**src/rtl/can_pmod_phy_if.sv**
```systemverilog
// Pin-side conditioner between the on-chip CAN controller and the CAN PMOD transceiver:
// RX synchronise/glitch-filter with hard-sync edge pulse, TX register with stuck-dominant guard.
//
// state      | meaning
// -----------+---------------------------------------------------------------
// ST_IDLE    | bus recessive from our side, core_txd passed through
// ST_DRIVE   | controller driving dominant, dcnt counts consecutive dominant cycles
// ST_BLOCKED | dominant timeout hit, TXD forced recessive until cleared
module can_pmod_phy_if #(
    parameter int FILTER_LEN  = 3,
    parameter int DOM_TIMEOUT = 4000,
    parameter int DOM_CNT_W   = 16
) (
    input  logic clk_sys,
    input  logic rst,
    input  logic core_txd,
    input  logic tx_enable,
    input  logic timeout_clr,
    output logic core_rxd,
    output logic rx_fall,
    output logic dom_timeout,
    output logic can_txd,
    input  logic can_rxd,
    output logic can_de,
    output logic can_re
);

    localparam logic [1:0] ST_IDLE    = 2'd0;
    localparam logic [1:0] ST_DRIVE   = 2'd1;
    localparam logic [1:0] ST_BLOCKED = 2'd2;

    localparam logic [3:0]           FCNT_LAST = 4'(FILTER_LEN - 1);
    localparam logic [DOM_CNT_W-1:0] DCNT_MAX  = DOM_CNT_W'(DOM_TIMEOUT);

    logic                 sync1;
    logic                 sync2;
    logic [3:0]           fcnt;
    logic                 rxd_dly;

    logic [1:0]           state;
    logic [1:0]           state_nxt;
    logic [DOM_CNT_W-1:0] dcnt;
    logic [DOM_CNT_W-1:0] dcnt_nxt;
    logic                 txd_nxt;
    logic                 flag_nxt;

    // Receiver is always listening once out of reset.
    always_ff @(posedge clk_sys or posedge rst) begin
        if (rst) begin
            can_re <= 1'b1;
        end else begin
            can_re <= 1'b0;
        end
    end

    always_ff @(posedge clk_sys or posedge rst) begin
        if (rst) begin
            sync1 <= 1'b1;
            sync2 <= 1'b1;
        end else begin
            sync1 <= can_rxd;
            sync2 <= sync1;
        end
    end

    always_ff @(posedge clk_sys or posedge rst) begin
        if (rst) begin
            fcnt     <= 4'd0;
            core_rxd <= 1'b1;
        end else if (sync2 != core_rxd) begin
            if (fcnt >= FCNT_LAST) begin
                core_rxd <= sync2;
                fcnt     <= 4'd0;
            end else begin
                fcnt <= fcnt + 4'd1;
            end
        end else begin
            fcnt <= 4'd0;
        end
    end

    // Edge pulse lands in the cycle after core_rxd has fallen.
    always_ff @(posedge clk_sys or posedge rst) begin
        if (rst) begin
            rxd_dly <= 1'b1;
            rx_fall <= 1'b0;
        end else begin
            rxd_dly <= core_rxd;
            rx_fall <= rxd_dly & ~core_rxd;
        end
    end

    // dcnt equals the number of dominant cycles already on can_txd, so the
    // guard trips after exactly DOM_TIMEOUT of them.
    always_comb begin
        state_nxt = state;
        dcnt_nxt  = dcnt;
        txd_nxt   = 1'b1;
        flag_nxt  = dom_timeout;
        case (state)
            ST_IDLE: begin
                txd_nxt  = core_txd;
                dcnt_nxt = '0;
                if (!core_txd) begin
                    state_nxt = ST_DRIVE;
                    dcnt_nxt  = DOM_CNT_W'(1);
                end
            end
            ST_DRIVE: begin
                if (core_txd) begin
                    state_nxt = ST_IDLE;
                    dcnt_nxt  = '0;
                    txd_nxt   = 1'b1;
                end else if (dcnt >= DCNT_MAX) begin
                    state_nxt = ST_BLOCKED;
                    txd_nxt   = 1'b1;
                    flag_nxt  = 1'b1;
                end else begin
                    dcnt_nxt = dcnt + DOM_CNT_W'(1);
                    txd_nxt  = 1'b0;
                end
            end
            ST_BLOCKED: begin
                txd_nxt = 1'b1;
                if (timeout_clr && core_txd) begin
                    state_nxt = ST_IDLE;
                    dcnt_nxt  = '0;
                    flag_nxt  = 1'b0;
                end
            end
            default: begin
                state_nxt = ST_IDLE;
                dcnt_nxt  = '0;
            end
        endcase
    end

    always_ff @(posedge clk_sys or posedge rst) begin
        if (rst) begin
            state       <= ST_IDLE;
            dcnt        <= '0;
            can_txd     <= 1'b1;
            dom_timeout <= 1'b0;
            can_de      <= 1'b0;
        end else begin
            state       <= state_nxt;
            dcnt        <= dcnt_nxt;
            can_txd     <= txd_nxt;
            dom_timeout <= flag_nxt;
            // Uses next state so the driver drops on the very cycle BLOCKED is entered.
            can_de      <= tx_enable & (state_nxt != ST_BLOCKED);
        end
    end

endmodule

```
**config.mk**
```make
export PLATFORM = ihp-sg13g2
export DESIGN_NAME = can_pmod_phy_if
export DESIGN_NICKNAME = d
export VERILOG_FILES = /design/src/rtl/can_pmod_phy_if.sv
export SDC_FILE = /design/constraint.sdc
export NUM_CORES = 1
export LEC_CHECK = 0
export BUFFER_PORTS_ARGS = -buffer_cell sg13g2_buf_2
export CORE_MARGIN = 25
export CORE_UTILIZATION = 61
export DETAILED_ROUTE_END_ITERATION = 6
export PLACE_DENSITY = 0.83
export RECOVER_POWER = 25
export SLEW_MARGIN = 20
export SYNTH_ARGS = -nofsm -noshare
export SYNTH_HDL_FRONTEND = slang
export SYNTH_SLANG_ARGS = --single-unit
```
**constraint.sdc**
```tcl
create_clock -name clk_sys -period 2 [get_ports clk_sys]
set_input_delay 0.2 -clock clk_sys [delete_from_list [all_inputs] [get_ports clk_sys]]
set_output_delay 0.2 -clock clk_sys [all_outputs]
set_load 0.005 [all_outputs]
```
== Yosys cells after proc, flatten, opt, wreduce, memory -nomap -nowiden ==
Index checks and enable logic that the tools add are counted.
Widths: inputs -> output; s select.
Storage, ports and cells
  input port bits: 6
  word-level logic and storage cells: 52
  output and inout port bits: 6
  flip-flop bits (word level): 31
Cells by class
  equality and inequality tests: 8
  order comparisons: 2
  $add $sub $neg: 2
  reductions and logical operators: 6
  bitwise logic cells: 3
  multiplexer cells: 19
Operators with widths (count)
  $mux 16: 3
  $pmux 16 s3: 1
  $add 16x1->16 const B: 1
  $ge 16x12->1 const B: 1
  $mux 2: 4
  $mux 4: 2
  $ne 2x2->1 const B: 4
  $mux 1: 6
  $pmux 2 s3: 1
  $add 4x1->4 const B: 1
  $ge 4x2->1 const B: 1
  $pmux 1 s2: 2
  $reduce_and 2->1: 2
  $reduce_and 4->1: 1
  $ne 3x3->1 const B: 1
  $and 1x1->1: 2
  $eq 2x1->1 const B: 1
  $eq 2x2->1 const B: 1
  $logic_not 2->1: 1
  $reduce_bool 2->1: 1
  $logic_and 1x1->1: 1
  $ne 1x1->1: 1
  $not 1->1: 1

== Longest topological paths before layout ==
Gate-level depths: netlist of the first run.
  word-level depth: 6
  depth in mapped cells: 6
  gate-level depth less buffers: 4

== Worst setup path after synthesis of the first run ==
No wires, ideal clock.
  path type: register -> register
  from: register dcnt[7]
  to: register dcnt[6]
  arrival time: 0.933 ns
  data required time: 1.882 ns
  setup slack: 0.949 ns
  stages on the path, launching flop included: 6
  setup time: 0.118 ns
  clock period less this slack: 1.051 ns
  buffers on the path: 1
  path through: dfrbpq_1 nand4_1 o21ai_1 buf_8 nor3_2 mux2_1
Between the ends
  cells in the longest elaborated chain, start to end: 3
Ends and longest elaborated chain
  from (decl): line 42  | logic [DOM_CNT_W-1:0] dcnt;
  from (signal assigned): line 147  | dcnt <= dcnt_nxt;
  $ge 16x12->1: line 114  | end else if (dcnt >= DCNT_MAX) begin
  $ne 3x3->1 (no line)
  $reduce_and 2->1 (no line)
Every way passes these cells.
A chain may end at the register's enable or synchronous reset.

== Worst setup path after layout of the first run ==
  from: register dcnt[7]
  to: register dcnt[0]
Same word-level chain as after synthesis.

==> results of run 1 <==
[per-stage QoR]
stage                     worst slack, ns  total power [mW]
after floorplan                    0.9486            0.9109
after global placement             0.6992            0.9388
after detailed placement           0.5925            0.9445
after CTS                          0.5732             1.163
after global routing               0.4381             1.200
final                              0.5579             1.156
[final cells by class]
type	instances	share of cell area, %
Clock buffer	9	3.127
Multi-Input combinational cell	79	33.08
Sequential cell	29	54.41
Timing Repair Buffer	19	5.976
Clock inverter	3	0.6254
Tie cell	1	0.2780
Inverter	12	2.502
[sequential cells by signal, indices dropped and copies added, names as in the netlist]
register and flops:
dcnt 16, fcnt 2, state 2, can_de 1, can_re 1, can_txd 1
core_rxd 1, dom_timeout 1, rx_fall 1, rxd_dly 1, sync1 1, sync2 1
[placed cells by master (no fill, tap or decap), drive strengths merged]
cell type / n
dfrbpq: 29
buf: 28
inv: 15
nor2: 14
nor2b: 12
mux2: 10
a21oi: 7
nor3: 7
nand2: 5
nor4: 5
o21ai: 4
nand4: 3
and2: 3
or2: 2
nand3: 2
a22oi: 1
a21o: 1
or3: 1
xnor2: 1
or4: 1
tiehi: 1
[power by group through the flow]
stage          combinational [mW]  sequential [mW]  clock, mW
3_5_place_dp               0.0713            0.873          0
6_report                   0.0724            0.862      0.222
2_1_floorplan              0.0416            0.869          0
3_3_place_gp               0.0676            0.871          0
4_1_cts                    0.0744            0.862      0.227
5_1_grt                    0.0825            0.864      0.253
[layer usage]
layer,track usage (%),vias up,wire [µm]
Metal5,0,-,0
Metal4,0,0,136
Metal3,6.270,23,1430
Metal2,11.02,394,1761
Metal1,-,491,-
[worst register-to-register path: stages (launching register included)]
cell and delay, ns:
dfrbpq_1 0.24, nand4_1 0.15, o21ai_1 0.38, buf_1 0.28, a21oi_2 0.13, mux2_1 0.15
[final timing paths]
kind / end / slack, ns / startpoint
worst max-delay path: dcnt[0]$_DFFE_PP0P_ / 0.56 / dcnt[7]$_DFFE_PP0P_
min in group asynchronous: fcnt[1]$_DFF_PP0_ / 0.34 / rst
max in group asynchronous: dcnt[6]$_DFFE_PP0P_ / 1.12 / rst
worst max register to register: dcnt[0]$_DFFE_PP0P_ / 0.56 / dcnt[7]$_DFFE_PP0P_
worst min register to register: sync2$_DFF_PP1_ / 0.20 / sync1$_DFF_PP1_
worst min-delay path: sync1$_DFF_PP1_ / 0.08 / can_rxd
[cell families after synthesis]
logic type	Yosys count	share of synthesized area, %
flip-flops	29	58.61
multiplexers	10	7.485
AO/OA/AOI/OAI	13	5.313
AND/OR/NAND/NOR	55	22.23
other	1	0.2994
buffers and inverters	17	5.464
XOR/XNOR	1	0.5988
==> qor.csv, run 1 <==
stage,metric,value,unit
outcome,status,completed,
global_routing,grt_pass1_wl,5680,µm
power_and_ir_drop,power_density,442.9,nW/µm²
global_routing,grt_pass1_vias,929,
sta,rsz0062_at_grt,false,
sta,hold_viol_final,0,
sta,hold_ws,0.07986,ns
final_layout,drive_gt1_share,18.42,%
final_layout,nNetsFinal,157,
floorplanning,n_tap_cell,0,
clock_network,clock_sinks,29,
final_layout,fin_util,69.18,%
power_and_ir_drop,switching_share,16.19,%
sta,min_period_over_period,72.11,%
clock_network,cts_hold_buf,0,
power_and_ir_drop,power.switching,0.1872,mW
logic_synthesis,ys.warnings.count,1,
sta,slew_violations,0,
place,port_buffers,11,
global_routing,grt_start_max_net_pins,9,
detailed_routing,route.detailed.drc,0,
power_and_ir_drop,ir_drop,2.141,mV
floorplanning,dieWidth,113.0,µm
place,dp_hpwl,2429,µm
logic_synthesis,syn-num-nets,132,
logic_synthesis,synth.top_cells.by_area,"dfrbpq_1, mux2_1, nor2b_1",
detailed_routing,vias,908,
setup_path,start_kind,flop,
floorplanning,die_area,12780,µm²
power_and_ir_drop,pwr-share-comb,6.3,%
logic_synthesis,syn-cell-area,2424,µm²
setup_path,critical-path-max-stage-delay,0.38,ns
sta,skew,0.007193,ns
setup_path,worstPathArrival,1.55,ns
logic_synthesis,synth.distinct_cells,26,
logic_synthesis,ys_seq_area_share,58.61,%
sta,setup-tns-final,0,ns
sta,setup_viol,0,
detailed_routing,ant_nets,0,
final_layout,final-seq-area,1421,µm²
power_and_ir_drop,p_int,0.9691,mW
place,place_area,2515,µm²
sta,drv_fanout,0,
clock_network,cts_setup_buffers,0,
logic_synthesis,synth_common_cells,"dfrbpq_1, nor2_1, inv_1, nor2b_1, mux2_1",
detailed_routing,wl_per_cell,21.89,µm
floorplanning,core-area,3774,µm²
sta,max_freq,693.4,MHz
logic_synthesis,avgSynthCellArea,19.24,µm²
final_layout,diodes,0,
sta,final.min_clock_period,1.442,ns
place,gp_congestion,0.4703,
hold_path,min_path_type,input port to flop,
place,place_inst,140,
sta,worst_pin_slew,0.4132,ns
setup_path,worstPathCellList,nand4_1 -> o21ai_1 -> buf_1 -> a21oi_2 -> mux2_1,
clock_network,clkLatencyLatePin,0.22,ns
logic_synthesis,synth_ff_type,dfrbpq_1,
setup_path,crit_slowest_cell,o21ai_1,
clock_network,clockRootBuffer,buf_2,
final_layout,multi_input_area,863.7,µm²
setup_path,crit_family,compound AO/OA/AOI/OAI gates,
sta,worst_slew_margin_rel,83.52,%
detailed_routing,drt_pass1_iterations,4,
power_and_ir_drop,clockPowerShare,19.2,%
final_layout,stdcell_count,152,
clock_network,postCtsResizedCells,0,
floorplanning,die_h,113.0,µm
floorplanning,io_pins,12,
logic_synthesis,yosysMostFrequentCell,dfrbpq_1,
global_routing,antenna_found_initial,0,
logic_synthesis,yosys.area.top_type,dfrbpq_1,
power_and_ir_drop,seqPwrFrac,74.6,%
detailed_routing,routed_via_density,5.974,
global_routing,grt.total_usage,4.181,%
setup_path,path_class,flop to flop,
flow_run,drv_cap,0,
detailed_routing,wl,3327,µm
floorplanning,initial_utilization,64.23,%
hold_path,worstHoldPathCells,2,
setup_path,worstPathRequired,2.11,ns
logic_synthesis,yosys_register_bits,29,
setup_path,r2r_cells,5,
power_and_ir_drop,leakagePower,85.54,nW
setup_path,path_buf_inv,1,
global_routing,overflow,0,
clock_network,cts_made_buffers,9,
clock_network,htreeDepth,3,
final_layout,finish.instance_area,2611,µm²
final_layout,fillers,172,
logic_synthesis,synth.top_cell.area_share,58.61,%
clock_network,cts_buffer_depth,2,
final_layout,syn_to_final_growth,7.710,%
detailed_routing,dr.first_iter.drc_count,52,
clock_network,cts.clk_slew.worst_paths,0.05,ns
floorplanning,rows,16,
setup_path,cp.depth,5,
setup_path,critPathCaptureType,flop,
clock_network,cts_tree,done,
setup_path,path_max_fanout,8,
logic_synthesis,synthCells,126,
No activity file was read; power rests on OpenSTA's default activity.
==> run 2, diff against run 1 <==
- CORE_UTILIZATION: 61 -> 57
- PLACE_DENSITY: 0.83 -> 0.78
- clock period: 2 -> 1.5 ns (I/O delays scaled with it)
==> run 2 against run 1 <==
Compared with the run above: global-route usage decreased by 0.21 points; final area increased by 1.0%; sequential power increased by 33%; first-iteration DRC count unchanged; count of clock-buffer cells in the layout unchanged; combinational power increased by 31%; flip-flop and latch count unchanged; sequential share of layout area decreased by 0.56 points; clock power increased by 34%.
==> qor.csv, run 2 (synthesis gave the netlist of run 1 again) <==
stage,metric,value,unit
outcome,status,completed,
setup_path,crit_slowest_cell,dfrbpq_1,
clock_network,clock_sinks,29,
setup_path,path_max_fanout,7,
detailed_routing,routed_via_density,6.091,
place,place_area,2526,µm²
place,gp_congestion,0.4478,
final_layout,nNetsFinal,159,
final_layout,top_register,dcnt,
final_layout,fillers,178,
power_and_ir_drop,p_total,1.542,mW
detailed_routing,wl,3470,µm
final_layout,layout_commonest_cell,dfrbpq_1,
final_layout,final-seq-area,1421,µm²
final_layout,syn_to_final_growth,8.832,%
clock_network,clkLatencyLatePin,0.23,ns
place,port_buffers,11,
setup_path,worstPathRequired,1.61,ns
detailed_routing,ant_nets,0,
sta,rsz0062_at_grt,false,
setup_path,critical-path-max-stage-delay,0.24,ns
clock_network,cts_buffer_depth,2,
detailed_routing,dr.first_iter.drc_count,52,
detailed_routing,route.detailed.drc,0,
clock_network,clockRootBuffer,buf_2,
hold_path,min_path_type,input port to flop,
power_and_ir_drop,ir_drop,2.042,mV
global_routing,grt_pass1_wl,5918,µm
sta,worst_pin_slew,0.3091,ns
final_layout,final_cell_mix,"dfrbpq_1, buf_2, inv_1",
final_layout,drive_gt1_share,19.48,%
detailed_routing,wl_per_cell,22.53,µm
final_layout,diodes,0,
clock_network,cts_tree,done,
sta,setup_viol,0,
sta,max_freq,811.7,MHz
setup_path,path_buf_inv,1,
flow_run,drv_cap,0,
clock_network,cts_made_buffers,9,
global_routing,grt_start_max_net_pins,9,
global_routing,overflow,0,
sta,min_period_over_period,82.13,%
floorplanning,n_tap_cell,0,
sta,slew_violations,0,
detailed_routing,vias,938,
floorplanning,die_h,115.2,µm
setup_path,crit_family,simple AND/OR/NAND/NOR gates,
sta,drv_fanout,0,
final_layout,reg.largest.list,"dcnt: 16 flops, fcnt: 2 flops, state: 2 flops",
sta,skew,0.008674,ns
global_routing,antenna_found_initial,0,
sta,hold_viol_final,0,
floorplanning,core-area,3890,µm²
detailed_routing,drt_pass1_iterations,4,
final_layout,fin_util,67.82,%
global_routing,grt_pass1_vias,968,
clock_network,cts.clk_slew.worst_paths,0.05,ns
sta,setup-tns-final,0,ns
sta,final.min_clock_period,1.232,ns
setup_path,critPathCaptureType,flop,
final_layout,finish.instance_area,2638,µm²
floorplanning,io_pins,12,
setup_path,start_kind,flop,
final_layout,largest_register_ffs,16,
global_routing,grt.total_usage,3.975,%
final_layout,multi_input_area,863.7,µm²
floorplanning,dieWidth,115.2,µm
setup_path,path_class,flop to flop,
sta,worst_slew_margin_rel,87.67,%
power_and_ir_drop,leakagePower,91.73,nW
power_and_ir_drop,power_density,584.4,nW/µm²
setup_path,worstPathArrival,1.34,ns
floorplanning,initial_utilization,62.31,%
setup_path,worstPathCellList,nor2b_1 -> a21o_1 -> buf_2 -> nor4_1 -> mux2_1,
clock_network,htreeDepth,3,
floorplanning,die_area,13270,µm²
floorplanning,rows,16,
place,dp_hpwl,2596,µm
[run 2: cell types whose count changed in the layout (fill, tap and decap cells not counted)]
cell,previous run,this run
buf_2,19,21
buf_1,9,8
dlygate4sd3_1,0,1
[run 2: timing repair]
item                      in CTS  in global routing
hold buffers                   0                  1
hold endpoints to repair       0                  1
gates resized for setup        0                  0
setup buffers                  0                  0
[run 2: final cells by class]
| class | count | area share (%) |
|---|---|---|
| inverter | 12 | 2.476 |
| clock inverter | 3 | 0.6190 |
| clock buffer | 9 | 3.095 |
| timing repair buffer | 21 | 6.946 |
| tie | 1 | 0.2751 |
| multi-input combinational | 79 | 32.74 |
| sequential | 29 | 53.85 |
[run 2: where the power goes]
part / total (mW) / switching [mW] / internal (mW)
Sequential: 1.15 / 0.0221 / 1.13
Clock: 0.298 / 0.175 / 0.123
Combinational: 0.0947 / 0.0511 / 0.0436
[run 2: path summary, 6_finish.rpt]
path / slack [ns] / depth (start not counted) / startpoint / endpoint
max in group asynchronous: 0.90 / 3 / rst / dcnt[8]$_DFFE_PP0P_
hold reg to reg: 0.20 / 0 / sync1$_DFF_PP1_ / sync2$_DFF_PP1_
setup reg to reg: 0.27 / 5 / state[0]$_DFF_PP0_ / dcnt[9]$_DFFE_PP0P_
hold / removal: 0.06 / 2 / tx_enable / can_de$_DFF_PP0_
setup / recovery: 0.27 / 5 / state[0]$_DFF_PP0_ / dcnt[9]$_DFFE_PP0P_
min in group asynchronous: 0.27 / 2 / rst / can_re$_DFF_PP1_
[run 2: layer usage]
layer   GRT usage (%)  wire, µm  vias to the layer above
Metal5              0         6                        -
Metal4              0        72                        3
Metal3          5.996      1458                       22
Metal2          10.42      1933                      419
Metal1              -         -                      494
[run 2: metrics by stage]
stage / cells / hold WS, ns / setup WS (ns)
floorplan: 126 / 0.1836 / 0.4486
global placement: 141 / 0.1854 / 0.3327
detailed placement: 141 / 0.1845 / 0.2641
CTS: 153 / 0.01134 / 0.2520
global route: 154 / 0.02244 / 0.1371
finish: 154 / 0.06500 / 0.2680
==> run 3, diff against run 2 <==
- ABC_AREA: not set -> 1
- CORE_UTILIZATION: 57 -> 51
- PLACE_DENSITY: 0.78 -> 0.74
- clock period: 1.5 -> 1 ns (I/O delays scaled with it)
==> run 3 against run 2 <==
Compared with the run above: via count increased by 20%; maximum frequency increased by 24%; critical path depth rose by 2; first-iteration DRC count grew 46%; synthesized cell count grew 14%; hold slack improved by 0.054 ns; wire length is 14% higher; die area grew 4.9%; final area is 8.4% higher; core utilization is 1.6 points lower; critical endpoint is now dcnt[10]$_DFFE_PP0P_.
==> qor.csv, run 3 <==
stage,metric,value,unit
setup_path,r2r_cells,7,
sta,hold_viol_final,0,
final_layout,multi_input_area,792.9,µm²
hold_path,worstHoldPathCells,3,
place,dp_hpwl,2743,µm
logic_synthesis,synthCells,144,
global_routing,grt.total_usage,4.012,%
flow_run,drv_cap,0,
floorplanning,n_tap_cell,0,
floorplanning,io_pins,12,
detailed_routing,routed_via_density,5.750,
place,gp_congestion,0.4941,
clock_network,cts.clk_slew.worst_paths,0.05,ns
sta,hold_ws,0.1186,ns
final_layout,reg.largest.list,"dcnt: 16 flops, fcnt: 2 flops, state: 2 flops",
clock_network,htreeDepth,3,
setup_path,r2r_end,dcnt[10]$_DFFE_PP0P_,
sta,worst_slew_margin_rel,90.24,%
floorplanning,initial_utilization,54.58,%
sta,max_freq,1009,MHz
logic_synthesis,synth_ff_type,dfrbpq_1,
setup_path,cp-startpoint,dcnt[1]$_DFFE_PP0P_,
detailed_routing,vias,1127,
setup_path,r2r_setup_slack,0.009,ns
logic_synthesis,yosysMostFrequentCell,dfrbpq_1,
detailed_routing,dr.first_iter.drc_count,76,
floorplanning,core-area,4318,µm²
setup_path,critPathCaptureType,flop,
global_routing,antenna_found_initial,0,
logic_synthesis,synth.top_cell.area_share,60.28,%
sta,setup_viol,0,
global_routing,grt_pass1_wl,5997,µm
final_layout,diodes,0,
power_and_ir_drop,ir_drop,5.173,mV
floorplanning,dieWidth,118.0,µm
final_layout,finish.instance_area,2859,µm²
logic_synthesis,synth.distinct_cells,19,
logic_synthesis,yosys.area.top_type,dfrbpq_1,
logic_synthesis,yosys_register_bits,29,
setup_path,r2r_start,dcnt[1]$_DFFE_PP0P_,
final_layout,nNetsFinal,201,
detailed_routing,wl,3966,µm
logic_synthesis,syn-num-nets,150,
sta,skew,0.007741,ns
hold_path,hold_start,timeout_clr,
floorplanning,rows,17,
sta,final.min_clock_period,0.9913,ns
sta,worst_pin_slew,0.2446,ns
final_layout,final_cell_mix,"inv_1, buf_1, buf_2",
outcome,status,completed,
setup_path,start_kind,flop,
sta,rsz0062_at_grt,true,
detailed_routing,drt_pass1_iterations,4,
global_routing,grt_pass1_vias,1021,
setup_path,path_class,flop to flop,
logic_synthesis,ys_seq_area_share,60.28,%
detailed_routing,route.detailed.drc,0,
floorplanning,die_h,118.0,µm
final_layout,fillers,196,
clock_network,clock_sinks,29,
clock_network,cts_tree,done,
global_routing,grt_start_max_net_pins,9,
place,place_area,2547,µm²
clock_network,cts_made_buffers,9,
final_layout,syn_to_final_growth,21.32,%
final_layout,final-seq-area,1435,µm²
sta,drv_fanout,0,
setup_path,path_buf_inv,1,
sta,setup-tns-final,0,ns
logic_synthesis,avgSynthCellArea,16.37,µm²
setup_path,critical-path-max-stage-delay,0.20,ns
detailed_routing,ant_nets,0,
setup_path,crit_slowest_cell,dfrbpq_2,
setup_path,worstPathRequired,1.11,ns
floorplanning,die_area,13920,µm²
power_and_ir_drop,power_density,826.9,nW/µm²
sta,slew_violations,0,
final_layout,drive_gt1_share,27.04,%
logic_synthesis,syn-cell-area,2357,µm²
logic_synthesis,synth_common_cells,"dfrbpq_1, inv_1, nand2_1",
clock_network,cts_buffer_depth,2,
hold_path,whs_endpoint,dom_timeout$_DFFE_PP0P_,
hold_path,min_path_type,input port to flop,
setup_path,crit_family,simple AND/OR/NAND/NOR gates,
final_layout,largest_register_ffs,16,
sta,min_period_over_period,99.13,%
clock_network,clockRootBuffer,buf_2,
logic_synthesis,ys.warnings.count,1,
place,port_buffers,11,
detailed_routing,wl_per_cell,20.23,µm
final_layout,top_register,dcnt,
global_routing,overflow,0,
setup_path,worstPathCellList,nand2_2 -> nor2_2 -> nand4_1 -> buf_2 -> a21oi_2 -> nand3_1 -> nand2_1,
setup_path,worstPathArrival,1.10,ns
setup_path,path_max_fanout,8,
power_and_ir_drop,leakagePower,108.9,nW
logic_synthesis,synth.top_cells.by_area,"dfrbpq_1, nand2_1, nand3_1",
clock_network,clkLatencyLatePin,0.23,ns
run 3: kinds of logic (layout without fill, tap and decap cells):
group | Yosys count | in the layout | share of synthesized area [%]
compound gates | 25 | 25 | 9.623
buf+inv | 28 | 80 | 8.160
flops | 29 | 29 | 60.28
other cells | 1 | 1 | 0.3079
simple gates | 61 | 61 | 21.63
run 3: layer usage:
| metal | vias up | GRT usage [%] | routed length, µm |
|---|---|---|---|
| Metal3 | 51 | 6.014 | 1607 |
| Metal4 | 0 | 0 | 251 |
| Metal1 | 583 | - | - |
| Metal2 | 493 | 10.57 | 2107 |
| Metal5 | - | 0 | 0 |
run 3: worst reg2reg max path: stages, from the launching register on:
cell	delay [ns]
dfrbpq_2	0.20
nand2_2	0.05
nor2_2	0.15
nand4_1	0.12
buf_2	0.12
a21oi_2	0.07
nand3_1	0.11
nand2_1	0.05
run 3: worst max-delay path by stage:
stage                           endpoint  slack, ns  depth (start not counted)
finish              dcnt[10]$_DFFE_PP0P_      0.009                          7
global route        dcnt[10]$_DFFE_PP0P_      -0.09                          7
CTS                 dcnt[10]$_DFFE_PP0P_      0.002                          6
detailed placement   dcnt[3]$_DFFE_PP0P_     -0.006                          8
global placement     dcnt[6]$_DFFE_PP0P_       0.04                          7
floorplan            dcnt[7]$_DFFE_PP0P_       0.06                          8
run 3: stage by stage:
stage	total power, mW	setup slack (ns)	util [%]	cells
floorplan	1.858	0.05733	-	144
global placement	1.927	0.04386	58.99	168
detailed placement	1.943	-0.006035	58.99	168
CTS	2.374	0.001559	61.81	182
global route	2.457	-0.08978	66.22	196
finish	2.364	0.008701	66.22	196
run 3: repair_timing:
| action | in CTS | in global routing |
|---|---|---|
| setup endpoints to repair | 1 | 16 |
| gates resized for setup | 0 | 25 |
| setup buffers | 1 | 13 |
| hold endpoints to repair | 1 | 1 |
| hold buffers | 1 | 1 |
| pin swaps | 1 | 9 |
run 3: layout make-up:
class | instances | share of cell area, %
clock buffer | 9 | 2.855
clock inverter | 3 | 0.5711
tie | 1 | 0.2538
timing repair buffer | 42 | 12.94
inverter | 26 | 5.457
multi-input combinational | 86 | 27.73
sequential | 29 | 50.19
run 3: where the power goes:
part           switching [mW]  total, mW  internal (mW)
logic                  0.0945      0.173         0.0789
clock network           0.250      0.435          0.184
registers              0.0393       1.76           1.72
total                   0.384       2.36           1.98
